$ cat config.mk
export PLATFORM = asap7
export DESIGN_NAME = exu_flush_ctrl
export DESIGN_NICKNAME = d
export VERILOG_FILES = /design/src/rtl/exu_flush_ctrl_pkg.sv /design/src/rtl/exu_flush_ctrl.sv
export SDC_FILE = /design/constraint.sdc
export NUM_CORES = 1
export LEC_CHECK = 0
export BUFFER_PORTS_ARGS = -buffer_cell BUFx2_ASAP7_75t_R
export CAP_MARGIN = 20
export CORE_MARGIN = 2
export CORE_UTILIZATION = 35
export CORNER = BC
export CTS_CLUSTER_SIZE = 30
export DETAILED_ROUTE_END_ITERATION = 10
export GPL_ROUTABILITY_DRIVEN = 0
export MAX_ROUTING_LAYER = M5
export SLEW_MARGIN = 20
export SYNTH_ARGS = -nofsm -noshare
export SYNTH_HDL_FRONTEND = slang
export SYNTH_SLANG_ARGS = --single-unit
$ cat constraint.sdc
# times in ps, capacitances in fF
create_clock -name clk -period 250 [get_ports clk]
set_clock_uncertainty 10 [all_clocks]
set_input_delay 12.5 -clock clk [delete_from_list [all_inputs] [get_ports clk]]
set_output_delay 12.5 -clock clk [all_outputs]
set_load 10 [all_outputs]
$ cat src/rtl/exu_flush_ctrl_pkg.sv
// Shared types and widths for the EXU flush sequencer.
`ifndef PC_SIZE
`define PC_SIZE 32
`endif
`ifndef XLEN
`define XLEN 32
`endif
`ifndef FLUSH_SRC_BRCH
`define FLUSH_SRC_BRCH 1'b0
`endif
`ifndef FLUSH_SRC_EXCP
`define FLUSH_SRC_EXCP 1'b1
`endif

package exu_flush_ctrl_pkg;

    localparam int unsigned PC_W = `PC_SIZE;

    typedef enum logic {
        ST_IDLE = 1'b0,
        ST_REQ  = 1'b1
    } flush_state_e;

endpackage

$ cat src/rtl/exu_flush_ctrl.sv
// Arbitrates mispredict and exception flushes, holds one outstanding flush
// toward the IFU until acknowledged, and counts accepted flushes per source.
`ifndef PC_SIZE
`define PC_SIZE 32
`endif
`ifndef FLUSH_SRC_BRCH
`define FLUSH_SRC_BRCH 1'b0
`endif
`ifndef FLUSH_SRC_EXCP
`define FLUSH_SRC_EXCP 1'b1
`endif

module exu_flush_ctrl
    import exu_flush_ctrl_pkg::*;
#(
    parameter int unsigned CNT_W = 16
) (
    input  logic                 clk,
    input  logic                 rst_n,
    input  logic                 brchmis_flush_req,
    input  logic [`PC_SIZE-1:0]  brchmis_flush_add_op1,
    input  logic [`PC_SIZE-1:0]  brchmis_flush_add_op2,
    output logic                 brchmis_flush_ack,
    input  logic                 excp_flush_req,
    input  logic [`PC_SIZE-1:0]  excp_flush_pc,
    output logic                 excp_flush_ack,
    output logic                 ifu_flush_req,
    output logic [`PC_SIZE-1:0]  ifu_flush_pc,
    output logic                 ifu_flush_src,
    input  logic                 ifu_flush_ack,
    output logic                 flush_kill,
    output logic                 flush_busy,
    output logic [CNT_W-1:0]     brchmis_cnt,
    output logic [CNT_W-1:0]     excp_cnt
);

    flush_state_e          r_state;
    flush_state_e          w_state_nxt;
    logic [`PC_SIZE-1:0]   r_pc;
    logic                  r_src;
    logic [CNT_W-1:0]      r_brch_cnt;
    logic [CNT_W-1:0]      r_excp_cnt;

    logic [`PC_SIZE-1:0]   w_brch_tgt;
    logic                  w_excp_acc;
    logic                  w_brch_acc;

    // Carry out of the target add is intentionally dropped.
    assign w_brch_tgt = brchmis_flush_add_op1 + brchmis_flush_add_op2;

    always_comb begin
        w_state_nxt = r_state;
        w_excp_acc  = 1'b0;
        w_brch_acc  = 1'b0;
        unique case (r_state)
            ST_IDLE: begin
                if (excp_flush_req) begin
                    w_excp_acc  = 1'b1;
                    w_state_nxt = ST_REQ;
                end else if (brchmis_flush_req) begin
                    w_brch_acc  = 1'b1;
                    w_state_nxt = ST_REQ;
                end
            end
            ST_REQ: begin
                if (ifu_flush_ack) begin
                    w_state_nxt = ST_IDLE;
                end
            end
            default: w_state_nxt = ST_IDLE;
        endcase
    end

    always_ff @(posedge clk or negedge rst_n) begin
        if (!rst_n) begin
            r_state <= ST_IDLE;
            r_pc    <= '0;
            r_src   <= `FLUSH_SRC_BRCH;
        end else begin
            r_state <= w_state_nxt;
            if (w_excp_acc) begin
                r_pc  <= excp_flush_pc;
                r_src <= `FLUSH_SRC_EXCP;
            end else if (w_brch_acc) begin
                r_pc  <= w_brch_tgt;
                r_src <= `FLUSH_SRC_BRCH;
            end
        end
    end

    always_ff @(posedge clk or negedge rst_n) begin
        if (!rst_n) begin
            r_brch_cnt <= '0;
            r_excp_cnt <= '0;
        end else begin
            if (w_brch_acc && (r_brch_cnt != '1)) begin
                r_brch_cnt <= r_brch_cnt + CNT_W'(1);
            end
            if (w_excp_acc && (r_excp_cnt != '1)) begin
                r_excp_cnt <= r_excp_cnt + CNT_W'(1);
            end
        end
    end

    assign brchmis_flush_ack = w_brch_acc;
    assign excp_flush_ack    = w_excp_acc;
    assign flush_kill        = w_brch_acc | w_excp_acc;
    assign ifu_flush_req     = (r_state == ST_REQ);
    assign flush_busy        = (r_state != ST_IDLE);
    assign ifu_flush_pc      = r_pc;
    assign ifu_flush_src     = r_src;
    assign brchmis_cnt       = r_brch_cnt;
    assign excp_cnt          = r_excp_cnt;

endmodule

Word level (Yosys, flattened, before mapping) --
Cells that the tools add are included.
Operators by class: divide/modulo/power cells 0, multiplexer cells 12, shift operators 0, reductions and logical operators 3, multiply operators 0, bitwise gates (word level) 2, magnitude comparators 0, eq/ne operators 2, $add $sub $neg 3
Operator list (count):
- $mux W32 | 2
- $add A16 B1 Y16 const B | 2
- $add A32 B32 Y32 | 1
- $ne A16 B16 Y1 const B | 2
- $mux W1 | 9
- $logic_and A1 B1 Y1 | 2
- $pmux W1 S2 | 1
- $reduce_bool A2 Y1 | 1
- $not A1 Y1 | 1
- $or A1 B1 Y1 | 1
Storage, ports and cells: bits in latches 0, memory bits (writable) 0, memory bits (read-only) 0, register bits after elaboration 66, output and inout bits 70, memories kept 0, word-level logic and storage cells 27, bits of input ports 101

Longest topological paths before layout --
Gate-level depths: netlist (run 1).
depth in word-level cells 5, depth in mapped cells 10, gate-level depth less buffers 10

Least setup slack after synthesis (run 1) --
No wires, ideal clock.
kind register to register, from reg r_state, in the netlist flush_busy, to reg r_brch_cnt[10], in the netlist brchmis_cnt[10], clock period less this slack 274.9 ps, setup time 15.4 ps, data arrival time 249.5 ps, stages on the path, launching flop included 10, path buffers 0, setup slack -24.9 ps, required time 224.6 ps, cells stage by stage DFFASRHQNx1 -> OAI21x1 -> INVx1 -> NAND2x1 -> INVx1 -> OAI21x1 -> OR2x2 -> OR3x2 -> NOR2x2 -> XNOR2x1
On the way: longest elaborated chain between the ends 2
RTL lines:
- start: declaration | line exu_flush_ctrl.sv:37 | flush_state_e r_state;
- start signal: assignment | line exu_flush_ctrl.sv:80 | r_state <= w_state_nxt;
- $mux W1 | line exu_flush_ctrl.sv:55 | unique case (r_state)
- via brchmis_flush_ack | line exu_flush_ctrl.sv:23 | output logic brchmis_flush_ack,
- $logic_and A1 B1 Y1 | line exu_flush_ctrl.sv:96 | if (w_brch_acc && (r_brch_cnt != '1)) begin
- end signal: assignment | line exu_flush_ctrl.sv:97 | r_brch_cnt <= r_brch_cnt + CNT_W'(1);
- end: declaration | line exu_flush_ctrl.sv:41 | logic [CNT_W-1:0] r_brch_cnt;
The timed path passes the listed nets, and every way through them passes these cells. A chain may end at the register's enable or synchronous reset.

Final worst setup path (run 1) --
from reg r_brch_cnt[3], in the netlist brchmis_cnt[3], to reg r_brch_cnt[9], in the netlist brchmis_cnt[9]
On the way: longest elaborated chain between the ends 2, elaborated cells between the ends (all ways) 3, those cells by class add/sub (1); eq/ne (1); reduce/logical (1)
RTL lines:
- branches (longest 2 deep; another with $add A16 B1 Y16)
Several ways; the timed one is not identified.

==> metrics.log, run 1 <==
INFO  metric status = complete, no violations
INFO  metric fillerInstances = 1,290
INFO  metric r2r_end = brchmis_cnt[9]$_DFFE_PN0P_
INFO  metric power.switching_fraction = 0.459
INFO  metric max-slew-margin-rel = 0.625
INFO  metric routed_wire_length_per_instance = 2.02 um
INFO  metric cts_inserted_buffers = 9
INFO  metric number_of_nets_in_the_finished_design = 1,015
INFO  metric firstDrtPassIters = 4
INFO  metric p_seq_frac = 0.247
INFO  metric max_freq = 4040 MHz
INFO  metric synth.lib_cells_used.distinct = 43
INFO  metric ys_warns = 1
INFO  metric area_of_the_die = 364 um^2
INFO  metric grt_start_max_net_pins = 39
INFO  metric clkSlewWorstSetupHoldPaths = 17 ps
INFO  metric internal_power_summed_over_all_cells = 0.00139 W
INFO  metric layout-area-overhead-vs-synth = 34.3%
INFO  metric initial_utilization = 0.357
INFO  metric slew_violations = 0
INFO  metric core_region_area = 223 um^2
INFO  metric post_synth.cell_area_avg = 0.136 um^2
INFO  metric worst_slew_pin_slew = 120 ps
INFO  metric syn_inst = 584
INFO  metric fin_crit = 247 ps
INFO  metric grt_first_pass_wirelength = 3200 um
INFO  metric max-clock-path-buffers = 2
INFO  metric dp_hpwl = 1730 um
INFO  metric synth.top_cell.area_share = 0.315
INFO  metric detail_route.drc_violations = 0
INFO  metric setup_viol = 0
INFO  metric holdCritStartpoint = excp_flush_pc[23]
INFO  metric drt-total-wl = 2080 um
INFO  metric crit_start = brchmis_cnt[3]$_DFFE_PN0P_
INFO  metric power.static_leakage = 63.7 nW
INFO  metric ir_worst_vdd = 8370 uV
INFO  metric gr-usage-all-layers = 0.0888
INFO  metric synthDominantAreaCellType = DFFASRHQNx1
INFO  metric ys_top_cells_by_count = INVx1, DFFASRHQNx1, AO21x1, AND2x2, XOR2x2
INFO  metric power.density = 24,000 nW/um^2
INFO  metric ios = 171
INFO  metric chipWidth = 19.1 um
INFO  metric regToRegSetupSlack = 3 ps
INFO  metric total_switching_power = 0.00118 W
INFO  metric clockPowerShare = 0.137
INFO  metric synth.ff_latch_count = 66
INFO  metric synthMostInstantiatedCell = INVx1
INFO  metric tritoncts = built
INFO  metric antenna_cells_inserted = 0
INFO  metric buffer_ports.inserted = 170
INFO  metric stage_delay_of_the_slowest_cell_on_the_critical_path = 45 ps
INFO  metric ctsRootBufferMaster = BUFx4
INFO  metric synth_top_cells_by_area = DFFASRHQNx1, XOR2x2, AO21x1
INFO  metric die_height = 19.1 um
INFO  metric clkLatencyLatePin = 47 ps
INFO  metric worstSetupStartpointType = flip-flop
INFO  metric crit_chain = OR4x2 > OR4x1 > OR4x1 > OAI21x1 > OR2x2 > OR3x2 > XNOR2x2
INFO  metric crit_path_top_delay_cell = DFFASRHQNx1
INFO  metric timing.critical_path.arrival = 270 ps
INFO  metric synthesis.area = 79.5 um^2
INFO  metric hold_viol = 0
INFO  metric number_of_h_tree_levels = 3
INFO  metric vias_per_cell = 6.46
INFO  metric layout_worst_path_cycle_share = 0.989
INFO  metric async_flop_share = 1.00
INFO  metric synth-main-ff-cell = DFFASRHQNx1
INFO  metric tritoncts_num_sinks = 66
INFO  metric hold-path-endpoint = ifu_flush_pc[23]$_DFFE_PN0P_
INFO  metric hold_path_stages = 5
INFO  metric first_global_vias = 6,200
INFO  metric drive_gt1_frac = 0.580
INFO  metric number_of_cells_on_the_worst_reg_to_reg_path = 7
INFO  metric antenna_violating_nets_post_route = 0
INFO  metric criticalPathCategory = reg2reg
INFO  metric first_iter_violations = 169
INFO  metric sort_of_element_at_the_end_of_the_critical_path = flip-flop
INFO  metric num_vias = 6,641
INFO  metric power.share.combinational = 0.615
INFO  metric fin_hold_ws = 3.17 ps
INFO  metric gates_resized_cts_repair = 0
INFO  metric design_power_total = 0.00256 W
INFO  metric post_synthesis_sequential_area_ratio = 0.315
INFO  metric crit_path_max_fanout = 6
INFO  metric setup_repair_after_global_routing_missed_its_margin = true
INFO  metric rows = 55
INFO  metric cap_viol_max_count = 0
INFO  metric r2r_start = brchmis_cnt[3]$_DFFE_PN0P_
INFO  metric gr_overflow_total = 0
INFO  metric hold_class = in2reg
INFO  metric cp_common_cell = OR4x1
INFO  metric timing.critical_path.required = 273 ps
[flip-flops by register name (all words and copies together) (netlist names)]
register       cells
excp_cnt          16
ifu_flush_pc      32
brchmis_cnt       16
flush_busy         1
ifu_flush_src      1
[cell type report]
type / count / area (um^2) / share of cell area
clock buffers: 14 / 1.92 / 0.0180
clock inverters: 2 / 0.160 / 0.00150
inverters: 77 / 3.40 / 0.0318
multi-input cells: 424 / 50.0 / 0.468
flip-flops and latches: 66 / 25.0 / 0.234
well taps: 110 / 3.21 / 0.0300
tie cells: 66 / 2.89 / 0.0270
repair buffers: 269 / 20.2 / 0.189
[stage by stage]
| stage | cell area, um^2 | instances | util | setup TNS, ps | setup WS (ps) |
|---|---|---|---|---|---|
| 6_report | 107 | 1028 | 0.479 | 0 | 2.77 |
| 5_1_grt | 107 | 1028 | 0.479 | -2.38 | -2.38 |
| 4_1_cts | 106 | 1023 | 0.477 | 0 | 4.44 |
| 3_5_place_dp | 100 | 949 | 0.449 | 0 | 5.20 |
| 3_3_place_gp | 100 | 949 | 0.449 | 0 | 5.00 |
| 2_1_floorplan | 82.5 | 649 | - | -9.12 | -4.84 |
[logic make-up (layout without fill, tap and decap cells)]
logic type,Yosys count,count (layout),share of synthesized area
other,1,66,0.000550
adders and majority gates,23,23,0.0389
buffers and inverters,93,362,0.0574
and+or+nand+nor,157,157,0.183
DFF,66,66,0.315
xor gates and xnor gates,73,73,0.148
AOI/OAI and AO/OA,171,171,0.257
[how the worst max path moves through the flow]
stage / cells after the start / endpoint / slack [ps]
after floorplan: 7 / brchmis_cnt[9]$_DFFE_PN0P_ / -5
after global placement: 11 / ifu_flush_pc[30]$_DFFE_PN0P_ / 5
after detailed placement: 11 / ifu_flush_pc[30]$_DFFE_PN0P_ / 5
after CTS: 7 / brchmis_cnt[9]$_DFFE_PN0P_ / 4
after global routing: 7 / brchmis_cnt[9]$_DFFE_PN0P_ / -2
final: 7 / brchmis_cnt[9]$_DFFE_PN0P_ / 3
[critical path, delay by kind of cell, from the launching register on]
kind	cells	cell delay (ps)
AO/OA/AOI/OAI	1	22
XOR/XNOR	1	22
flip-flops	1	45
AND/OR/NAND/NOR	5	133
[per-layer routing]
layer	wire, um	track usage	vias to the layer above
M7	0	-	-
M2	877	0.161	3555
M5	132	0.0311	0
M4	190	0.0223	95
M3	876	0.121	368
M6	0	-	0
M1	-	-	2623
[what timing repair did]
| action | CTS | global route |
|---|---|---|
| hold endpoints to repair | 60 | 3 |
| hold buffers | 58 | 3 |
| endpoints found under the setup margin | 0 | 2 |
| setup buffers | 0 | 2 |
[power groups by stage]
stage | registers (W) | logic, W | clock network [W]
after floorplan | 0.000654 | 0.00117 | 0
after detailed placement | 0.000645 | 0.00155 | 0
after CTS | 0.000634 | 0.00158 | 0.000358
after global routing | 0.000642 | 0.00163 | 0.000371
final | 0.000633 | 0.00158 | 0.000352
after global placement | 0.000644 | 0.00155 | 0
[cell usage in the layout, fill, tap and decap left out, types with 18 or more instances in the layout]
cell / count
DFFASRHQNx1: 66
XOR2x2: 43
TIEHIx1: 66
BUFx2: 232
BUFx3: 37
OA211x2: 25
AO21x1: 52
INVx1: 75
XNOR2x2: 26
OR2x2: 18
AND3x1: 22
AND2x2: 50
MAJx2: 22
OA21x2: 24
(Power assumes the default switching activity.)
==> run 2, diff against run 1 <==
- CORE_UTILIZATION: 35 -> 49
- PLACE_DENSITY: unset -> 0.79
==> run 2 against run 1 <==
Compared with the run above:
- wire length grew 0.14%
- critical endpoint unchanged
- fmax grew 0.60%
- first-iteration DRC count grew 7.1%
- utilization grew 19 points
- combinational power is essentially flat
==> metrics.log, run 2 (synthesis gave the netlist of run 1 again) <==
INFO  metric status = complete, no violations
INFO  metric cpLargestDelayFamily = simple AND/OR/NAND/NOR gates
INFO  metric layout_worst_path_cycle_share = 0.983 (-0.00591)
INFO  metric design_power_total = 0.00251 W (-1.8%)
INFO  metric sort_of_element_at_the_end_of_the_critical_path = flip-flop
INFO  metric buffers_inverters_on_critical_path = 0 (unchanged)
INFO  metric crit_path_top_delay_cell = DFFASRHQNx1
INFO  metric timing.critical_path.arrival = 268 ps (-2 ps)
INFO  metric routed_wire_length_per_instance = 2.08 um (+2.7%)
INFO  metric ctsRootBufferMaster = BUFx4
INFO  metric criticalPathCategory = reg2reg
INFO  metric gr_overflow_total = 0 (unchanged)
INFO  metric grt_start_max_net_pins = 44 (+13%)
INFO  metric worstSetupStartpointType = flip-flop
INFO  metric crit_chain = OR4x2 > OR4x1 > OR4x1 > OAI21x1 > OR2x2 > OR3x2 > XNOR2x2
INFO  metric vias_per_cell = 6.78 (+5.0%)
INFO  metric ir_worst_vdd = 6060 uV (-28%)
INFO  metric post-route-cell-area = 105 um^2 (-1.3%)
INFO  metric ios = 171 (unchanged)
INFO  metric crit_start = brchmis_cnt[3]$_DFFE_PN0P_
INFO  metric hold_class = in2async
INFO  metric cts_inserted_buffers = 9 (unchanged)
INFO  metric max-slew-margin-rel = 0.724 (+0.0989)
INFO  metric setup_repair_after_global_routing_missed_its_margin = true
INFO  metric drive_gt1_frac = 0.577 (-0.00260)
INFO  metric clkLatencyLatePin = 46 ps (about the same)
INFO  metric chipWidth = 16.7 um (-12%)
INFO  metric slew_violations = 0 (unchanged)
INFO  metric detail_route.drc_violations = 0 (unchanged)
INFO  metric crit_path_max_fanout = 6 (unchanged)
INFO  metric fillerInstances = 810 (-37%)
INFO  metric setup_viol = 0 (unchanged)
INFO  metric finish.cell_count_without_fillers = 1,002 (-2.5%)
INFO  metric cp_common_cell = OR4x1
INFO  metric dpl_cells = 926 (-2.4%)
INFO  metric largest_register_ffs = 32 (unchanged)
INFO  metric firstDrtPassIters = 4 (unchanged)
INFO  metric power.density = 23,900 nW/um^2 (-0.50%)
INFO  metric rows = 46 (-16%)
INFO  metric timing.critical_path.required = 272 ps (about the same)
INFO  metric die_height = 16.7 um (-12%)
INFO  metric commonest_cells_after_routing_fill_and_taps_aside = BUFx2, INVx1, DFFASRHQNx1, TIEHIx1, AO21x1
INFO  metric layout-area-overhead-vs-synth = 32.5%
INFO  metric drt-total-wl = 2080 um (+0.14%)
INFO  metric stage_delay_of_the_slowest_cell_on_the_critical_path = 44 ps (about the same)
INFO  metric number_of_h_tree_levels = 3 (unchanged)
INFO  metric first_iter_violations = 181 (+7.1%)
INFO  metric antenna_cells_inserted = 0 (unchanged)
INFO  metric max-clock-path-buffers = 2 (unchanged)
INFO  metric number_of_nets_in_the_finished_design = 1,007 (-0.79%)
INFO  metric worst_slew_pin_slew = 88.3 ps (-31.6 ps)
INFO  metric final_common_cell = BUFx2
INFO  metric gr-usage-all-layers = 0.114 (+0.0251)
INFO  metric num_vias = 6,794 (+2.3%)
INFO  metric grt_first_pass_wirelength = 3230 um (+1.1%)
INFO  metric tritoncts = built
INFO  metric clkSlewWorstSetupHoldPaths = 15 ps (-2 ps)
INFO  metric power.static_leakage = 62.7 nW (-1.5%)
INFO  metric placedInstanceArea = 99.1 um^2 (-0.96%)
INFO  metric max_freq = 4070 MHz (+0.60%)
INFO  metric dp_hpwl = 1720 um (-0.66%)
INFO  metric buffer_ports.inserted = 170 (unchanged)
INFO  metric fin_crit = 246 ps (-1.48 ps)
INFO  metric hold_viol = 0 (unchanged)
INFO  metric initial_utilization = 0.507 (+0.150)
INFO  metric area_of_the_die = 280 um^2 (-23%)
INFO  metric r2r_start = brchmis_cnt[3]$_DFFE_PN0P_
INFO  metric cap_viol_max_count = 0 (unchanged)
INFO  metric final_util = 0.671 (+0.192)
INFO  metric core_region_area = 157 um^2 (-30%)
INFO  metric tritoncts_num_sinks = 66 (unchanged)
INFO  metric antenna_violating_nets_post_route = 0 (unchanged)
INFO  metric first_global_vias = 6,611 (+6.6%)
==> run 2: cell count changes in the layout (fill, tap and decap cells not counted), sizes merged <==
cell	before	now
BUF	283	276
INV	79	78
==> run 2: final cells by class <==
| cell class | instances | area [um^2] | share of cell area |
|---|---|---|---|
| clock buffer | 15 | 1.72 | 0.0163 |
| clock inverter | 1 | 0.0729 | 0.000692 |
| inverter | 77 | 3.40 | 0.0322 |
| multi-input combinational | 424 | 50.0 | 0.475 |
| sequential | 66 | 25.0 | 0.237 |
| tap | 92 | 2.68 | 0.0255 |
| tie | 66 | 2.89 | 0.0274 |
| timing repair buffer | 261 | 19.6 | 0.186 |
==> run 2: worst reg2reg max path, stage delays in order (launching register included) <==
cell	delay (ps)
DFFASRHQNx1	44
OR4x2	34
OR4x1	28
OR4x1	33
OAI21x1	22
OR2x2	22
OR3x2	17
XNOR2x2	23
==> run 2: path summary, 6_finish.rpt <==
kind	depth (start not counted)	slack (ps)	end
min in group clk	5	3	ifu_flush_src$_DFFE_PN0P_
worst min register to register	1	30	ifu_flush_pc[1]$_DFFE_PN0P_
worst max register to register	7	4	brchmis_cnt[9]$_DFFE_PN0P_
max in group asynchronous	5	194	ifu_flush_pc[9]$_DFFE_PN0P_
worst min-delay path	5	0.5	brchmis_cnt[12]$_DFFE_PN0P_
worst max-delay path	7	4	brchmis_cnt[9]$_DFFE_PN0P_
==> run 2: what timing repair did <==
item | in CTS | in global routing
gates resized for setup | 0 | 1
setup endpoints to repair | 1 | 4
hold buffers | 59 | 0
pin swaps | 1 | 4
setup buffers | 1 | 0
hold endpoints to repair | 50 | 0
==> run 2: stage by stage <==
stage / hold WS (ps) / setup slack [ps] / setup TNS, ps
after floorplan: -14.4 / -4.84 / -9.12
after global placement: 10.2 / 5.65 / 0
after detailed placement: 10.5 / 2.42 / 0
after CTS: 2.61 / 2.34 / 0
after global routing: 0.852 / -1.04 / -1.04
final: 0.531 / 4.25 / 0
==> run 2: routing by layer <==
layer / vias up / GRT usage / part of all wire / routed length, um
M1: 2608 / - / - / -
M2: 3640 / 0.185 / 0.36 / 747
M3: 439 / 0.177 / 0.48 / 990
M4: 107 / 0.0308 / 0.11 / 221
M5: 0 / 0.0332 / 0.058 / 121
M6: 0 / - / 0 / 0
M7: - / - / 0 / 0
==> run 2: power by group <==
part / switching (W) / total, W / internal (W)
Clock: 0.000136 / 0.000302 / 0.000165
Combinational: 0.000964 / 0.00158 / 0.000611
Sequential: 0.0000706 / 0.000637 / 0.000567
==> run 3, diff against run 2 <==
- PLACE_DENSITY: 0.79 -> 0.78
- clock period: 250 -> 210 ps (I/O delays scaled with it)
==> run 3 against run 2 <==
Compared with the run above:
- the run now ends with setup timing unresolved
- final area increased by 9.4%
- combinational power up 28%
- die area unchanged
- critical path depth did not move
- highest routed layer unchanged
- non-clock buffer count rose by 109
- sequential cell count is the same
- sequential power rose by 18%
==> metrics.log, run 3 (synthesis gave the netlist of run 1 again) <==
INFO  metric clkSlewWorstSetupHoldPaths = 17 ps (+2 ps)
INFO  metric cap_viol_max_count = 0 (unchanged)
INFO  metric vias_per_cell = 6.53 (-3.7%)
INFO  metric tritoncts_num_sinks = 66 (unchanged)
INFO  metric timing.critical_path.required = 233 ps (-39 ps)
INFO  metric ios = 171 (unchanged)
INFO  metric drive_gt1_frac = 0.625 (+0.0482)
INFO  metric hold_class = in2async
INFO  metric max_freq = 4060 MHz (-0.13%)
INFO  metric hold_viol = 0 (unchanged)
INFO  metric endpoint = brchmis_cnt[9]$_DFFE_PN0P_
INFO  metric buffer_ports.inserted = 170 (unchanged)
INFO  metric gr_overflow_total = 0 (unchanged)
INFO  metric violations = setup timing
INFO  metric power.share.combinational = 0.651 (+0.024)
INFO  metric internal_power_summed_over_all_cells = 0.00166 W (+24%)
INFO  metric setup_repair_after_global_routing_missed_its_margin = true
INFO  metric criticalPathCategory = reg2reg
INFO  metric core_region_area = 157 um^2 (unchanged)
INFO  metric crit_path_max_fanout = 6 (unchanged)
INFO  metric antenna_violating_nets_post_route = 0 (unchanged)
INFO  metric worst_slew_pin_slew = 84.8 ps (-3.49 ps)
INFO  metric r2r_start = brchmis_cnt[0]$_DFFE_PN0P_
INFO  metric dp_hpwl = 1810 um (+5.3%)
INFO  metric commonest_cells_after_routing_fill_and_taps_aside = BUFx2, BUFx3, INVx1
INFO  metric finish.cell_count_without_fillers = 1,111 (+11%)
INFO  metric final_util = 0.735 (+0.0633)
INFO  metric ctsRootBufferMaster = BUFx4
INFO  metric max-clock-path-buffers = 2 (unchanged)
INFO  metric layout_worst_path_cycle_share = 1.17 (+0.189)
INFO  metric m3_wirelength = 1050 um (+6.3%)
INFO  metric largest_register_ffs = 32 (unchanged)
INFO  metric gr-usage-all-layers = 0.121 (+0.00721)
INFO  metric regToRegSetupSlack = -36 ps (-40 ps)
INFO  metric num_vias = 7,258 (+6.8%)
INFO  metric max-slew-margin-rel = 0.735 (+0.0109)
INFO  metric drt-total-wl = 2180 um (+4.9%)
INFO  metric detail_route.wirelength.m2 = 763 um (+2.1%)
INFO  metric status = finished, violations left
INFO  metric first_global_vias = 7,110 (+7.5%)
INFO  metric worstSetupStartpointType = flip-flop
INFO  metric clkLatencyLatePin = 47 ps (about the same)
INFO  metric grt_start_max_net_pins = 42 (-4.5%)
INFO  metric number_of_nets_in_the_finished_design = 1,116 (+11%)
INFO  metric first_iter_violations = 166 (-8.3%)
INFO  metric cts_inserted_buffers = 9 (unchanged)
INFO  metric number_of_cells_on_the_worst_reg_to_reg_path = 7 (unchanged)
INFO  metric post-route-cell-area = 115 um^2 (+9.4%)
INFO  metric routed_wire_length_per_instance = 1.96 um (-5.4%)
INFO  metric fillerInstances = 771 (-4.8%)
INFO  metric area_of_the_die = 280 um^2 (unchanged)
INFO  metric ir_worst_vdd = 7490 uV (+24%)
INFO  metric power.density = 27,000 nW/um^2 (+13%)
INFO  metric initial_utilization = 0.507 (unchanged)
INFO  metric r2r_end = brchmis_cnt[9]$_DFFE_PN0P_
INFO  metric dpl_cells = 1,025 (+11%)
INFO  metric grt_first_pass_wirelength = 3460 um (+6.9%)
INFO  metric clockPowerShare = 0.108 (-0.012)
INFO  metric placedInstanceArea = 108 um^2 (+8.9%)
INFO  metric timing.critical_path.arrival = 269 ps (about the same)
INFO  metric antenna_cells_inserted = 0 (unchanged)
INFO  metric tritoncts = built
INFO  metric p_seq_frac = 0.242 (-0.011)
INFO  metric final_common_cell = BUFx2
INFO  metric power.switching_fraction = 0.466 (about the same)
INFO  metric power.static_leakage = 72.0 nW (+15%)
INFO  metric dr_wl_m4 = 238 um (+7.7%)
INFO  metric total_switching_power = 0.00145 W (+24%)
INFO  metric layout-area-overhead-vs-synth = 44.9%
INFO  metric fin_hold_ws = 0.839 ps (+0.307 ps)
INFO  metric die_height = 16.7 um (unchanged)
INFO  metric setup_viol = 23 (+23)
INFO  metric firstDrtPassIters = 4 (unchanged)
INFO  metric chipWidth = 16.7 um (unchanged)
INFO  metric number_of_h_tree_levels = 3 (unchanged)
INFO  metric fin_crit = 246 ps (+0.308 ps)
INFO  metric detail_route.drc_violations = 0 (unchanged)
INFO  metric rows = 46 (unchanged)
INFO  metric slew_violations = 0 (unchanged)
INFO  metric sort_of_element_at_the_end_of_the_critical_path = flip-flop
INFO  metric layout_setup_ws = -36.1 ps (-40.3 ps)
INFO  metric crit_start = brchmis_cnt[0]$_DFFE_PN0P_
[run 3: what timing repair did]
action / in CTS / in global routing
hold buffers: 57 / 1
setup buffers: 9 / 3
setup endpoints to repair: 31 / 29
pin swaps: 14 / 8
resized for setup: 14 / 3
hold endpoints to repair: 52 / 1
[run 3: how the worst min path moves through the flow]
stage / cells after the start / slack (ps) / startpoint / endpoint
after detailed placement: 2 / 9 / ifu_flush_ack / flush_busy$_DFF_PN0_
after floorplan: 0 / -16 / rst_n / brchmis_cnt[0]$_DFFE_PN0P_
after global routing: 4 / 0.05 / excp_flush_pc[10] / ifu_flush_pc[10]$_DFFE_PN0P_
after global placement: 2 / 8 / ifu_flush_ack / flush_busy$_DFF_PN0_
final: 5 / 0.8 / rst_n / brchmis_cnt[11]$_DFFE_PN0P_
after CTS: 4 / 0.08 / excp_flush_pc[29] / ifu_flush_pc[29]$_DFFE_PN0P_
[run 3: power groups by stage]
| stage | logic [W] | registers [W] | clock network (W) |
|---|---|---|---|
| 2_1_floorplan | 0.00140 | 0.000778 | 0 |
| 3_3_place_gp | 0.00193 | 0.000762 | 0 |
| 4_1_cts | 0.00202 | 0.000753 | 0.000335 |
| 6_report | 0.00203 | 0.000752 | 0.000335 |
| 3_5_place_dp | 0.00194 | 0.000765 | 0 |
| 5_1_grt | 0.00209 | 0.000760 | 0.000350 |
[run 3: metrics by stage]
stage                     worst slack, ps  total power (W)  setup TNS, ps
final                               -36.1          0.00311           -492
after floorplan                     -44.6          0.00218           -585
after detailed placement            -35.8          0.00271           -830
after CTS                           -33.9          0.00310           -424
after global routing                -38.9          0.00320           -570
after global placement              -32.4          0.00269           -714
[run 3: final cells by class]
cell class	count	area [um^2]	share of cell area
Multi-Input combinational cell	424	50.2	0.435
Clock buffer	10	1.15	0.00999
Sequential cell	66	25.0	0.217
Tap cell	92	2.68	0.0233
Inverter	77	3.44	0.0298
Timing Repair Buffer	370	29.5	0.256
Clock inverter	6	0.481	0.00417
Tie cell	66	2.89	0.0250
[run 3: critical path: stages, from the launching register on]
cell and delay (ps):
DFFASRHQNx1 45, OR4x2 35, OR4x1 29, OR4x1 32, OAI21x1 21, OR2x2 22
OR3x2 17, XNOR2x2 22
[run 3: layer usage]
| metal | share of wire | track usage | vias up |
|---|---|---|---|
| M7 | 0 | - | - |
| M6 | 0 | - | 0 |
| M5 | 0.058 | 0.0350 | 0 |
| M4 | 0.11 | 0.0289 | 102 |
| M3 | 0.48 | 0.193 | 490 |
| M2 | 0.35 | 0.195 | 3841 |
| M1 | - | - | 2825 |
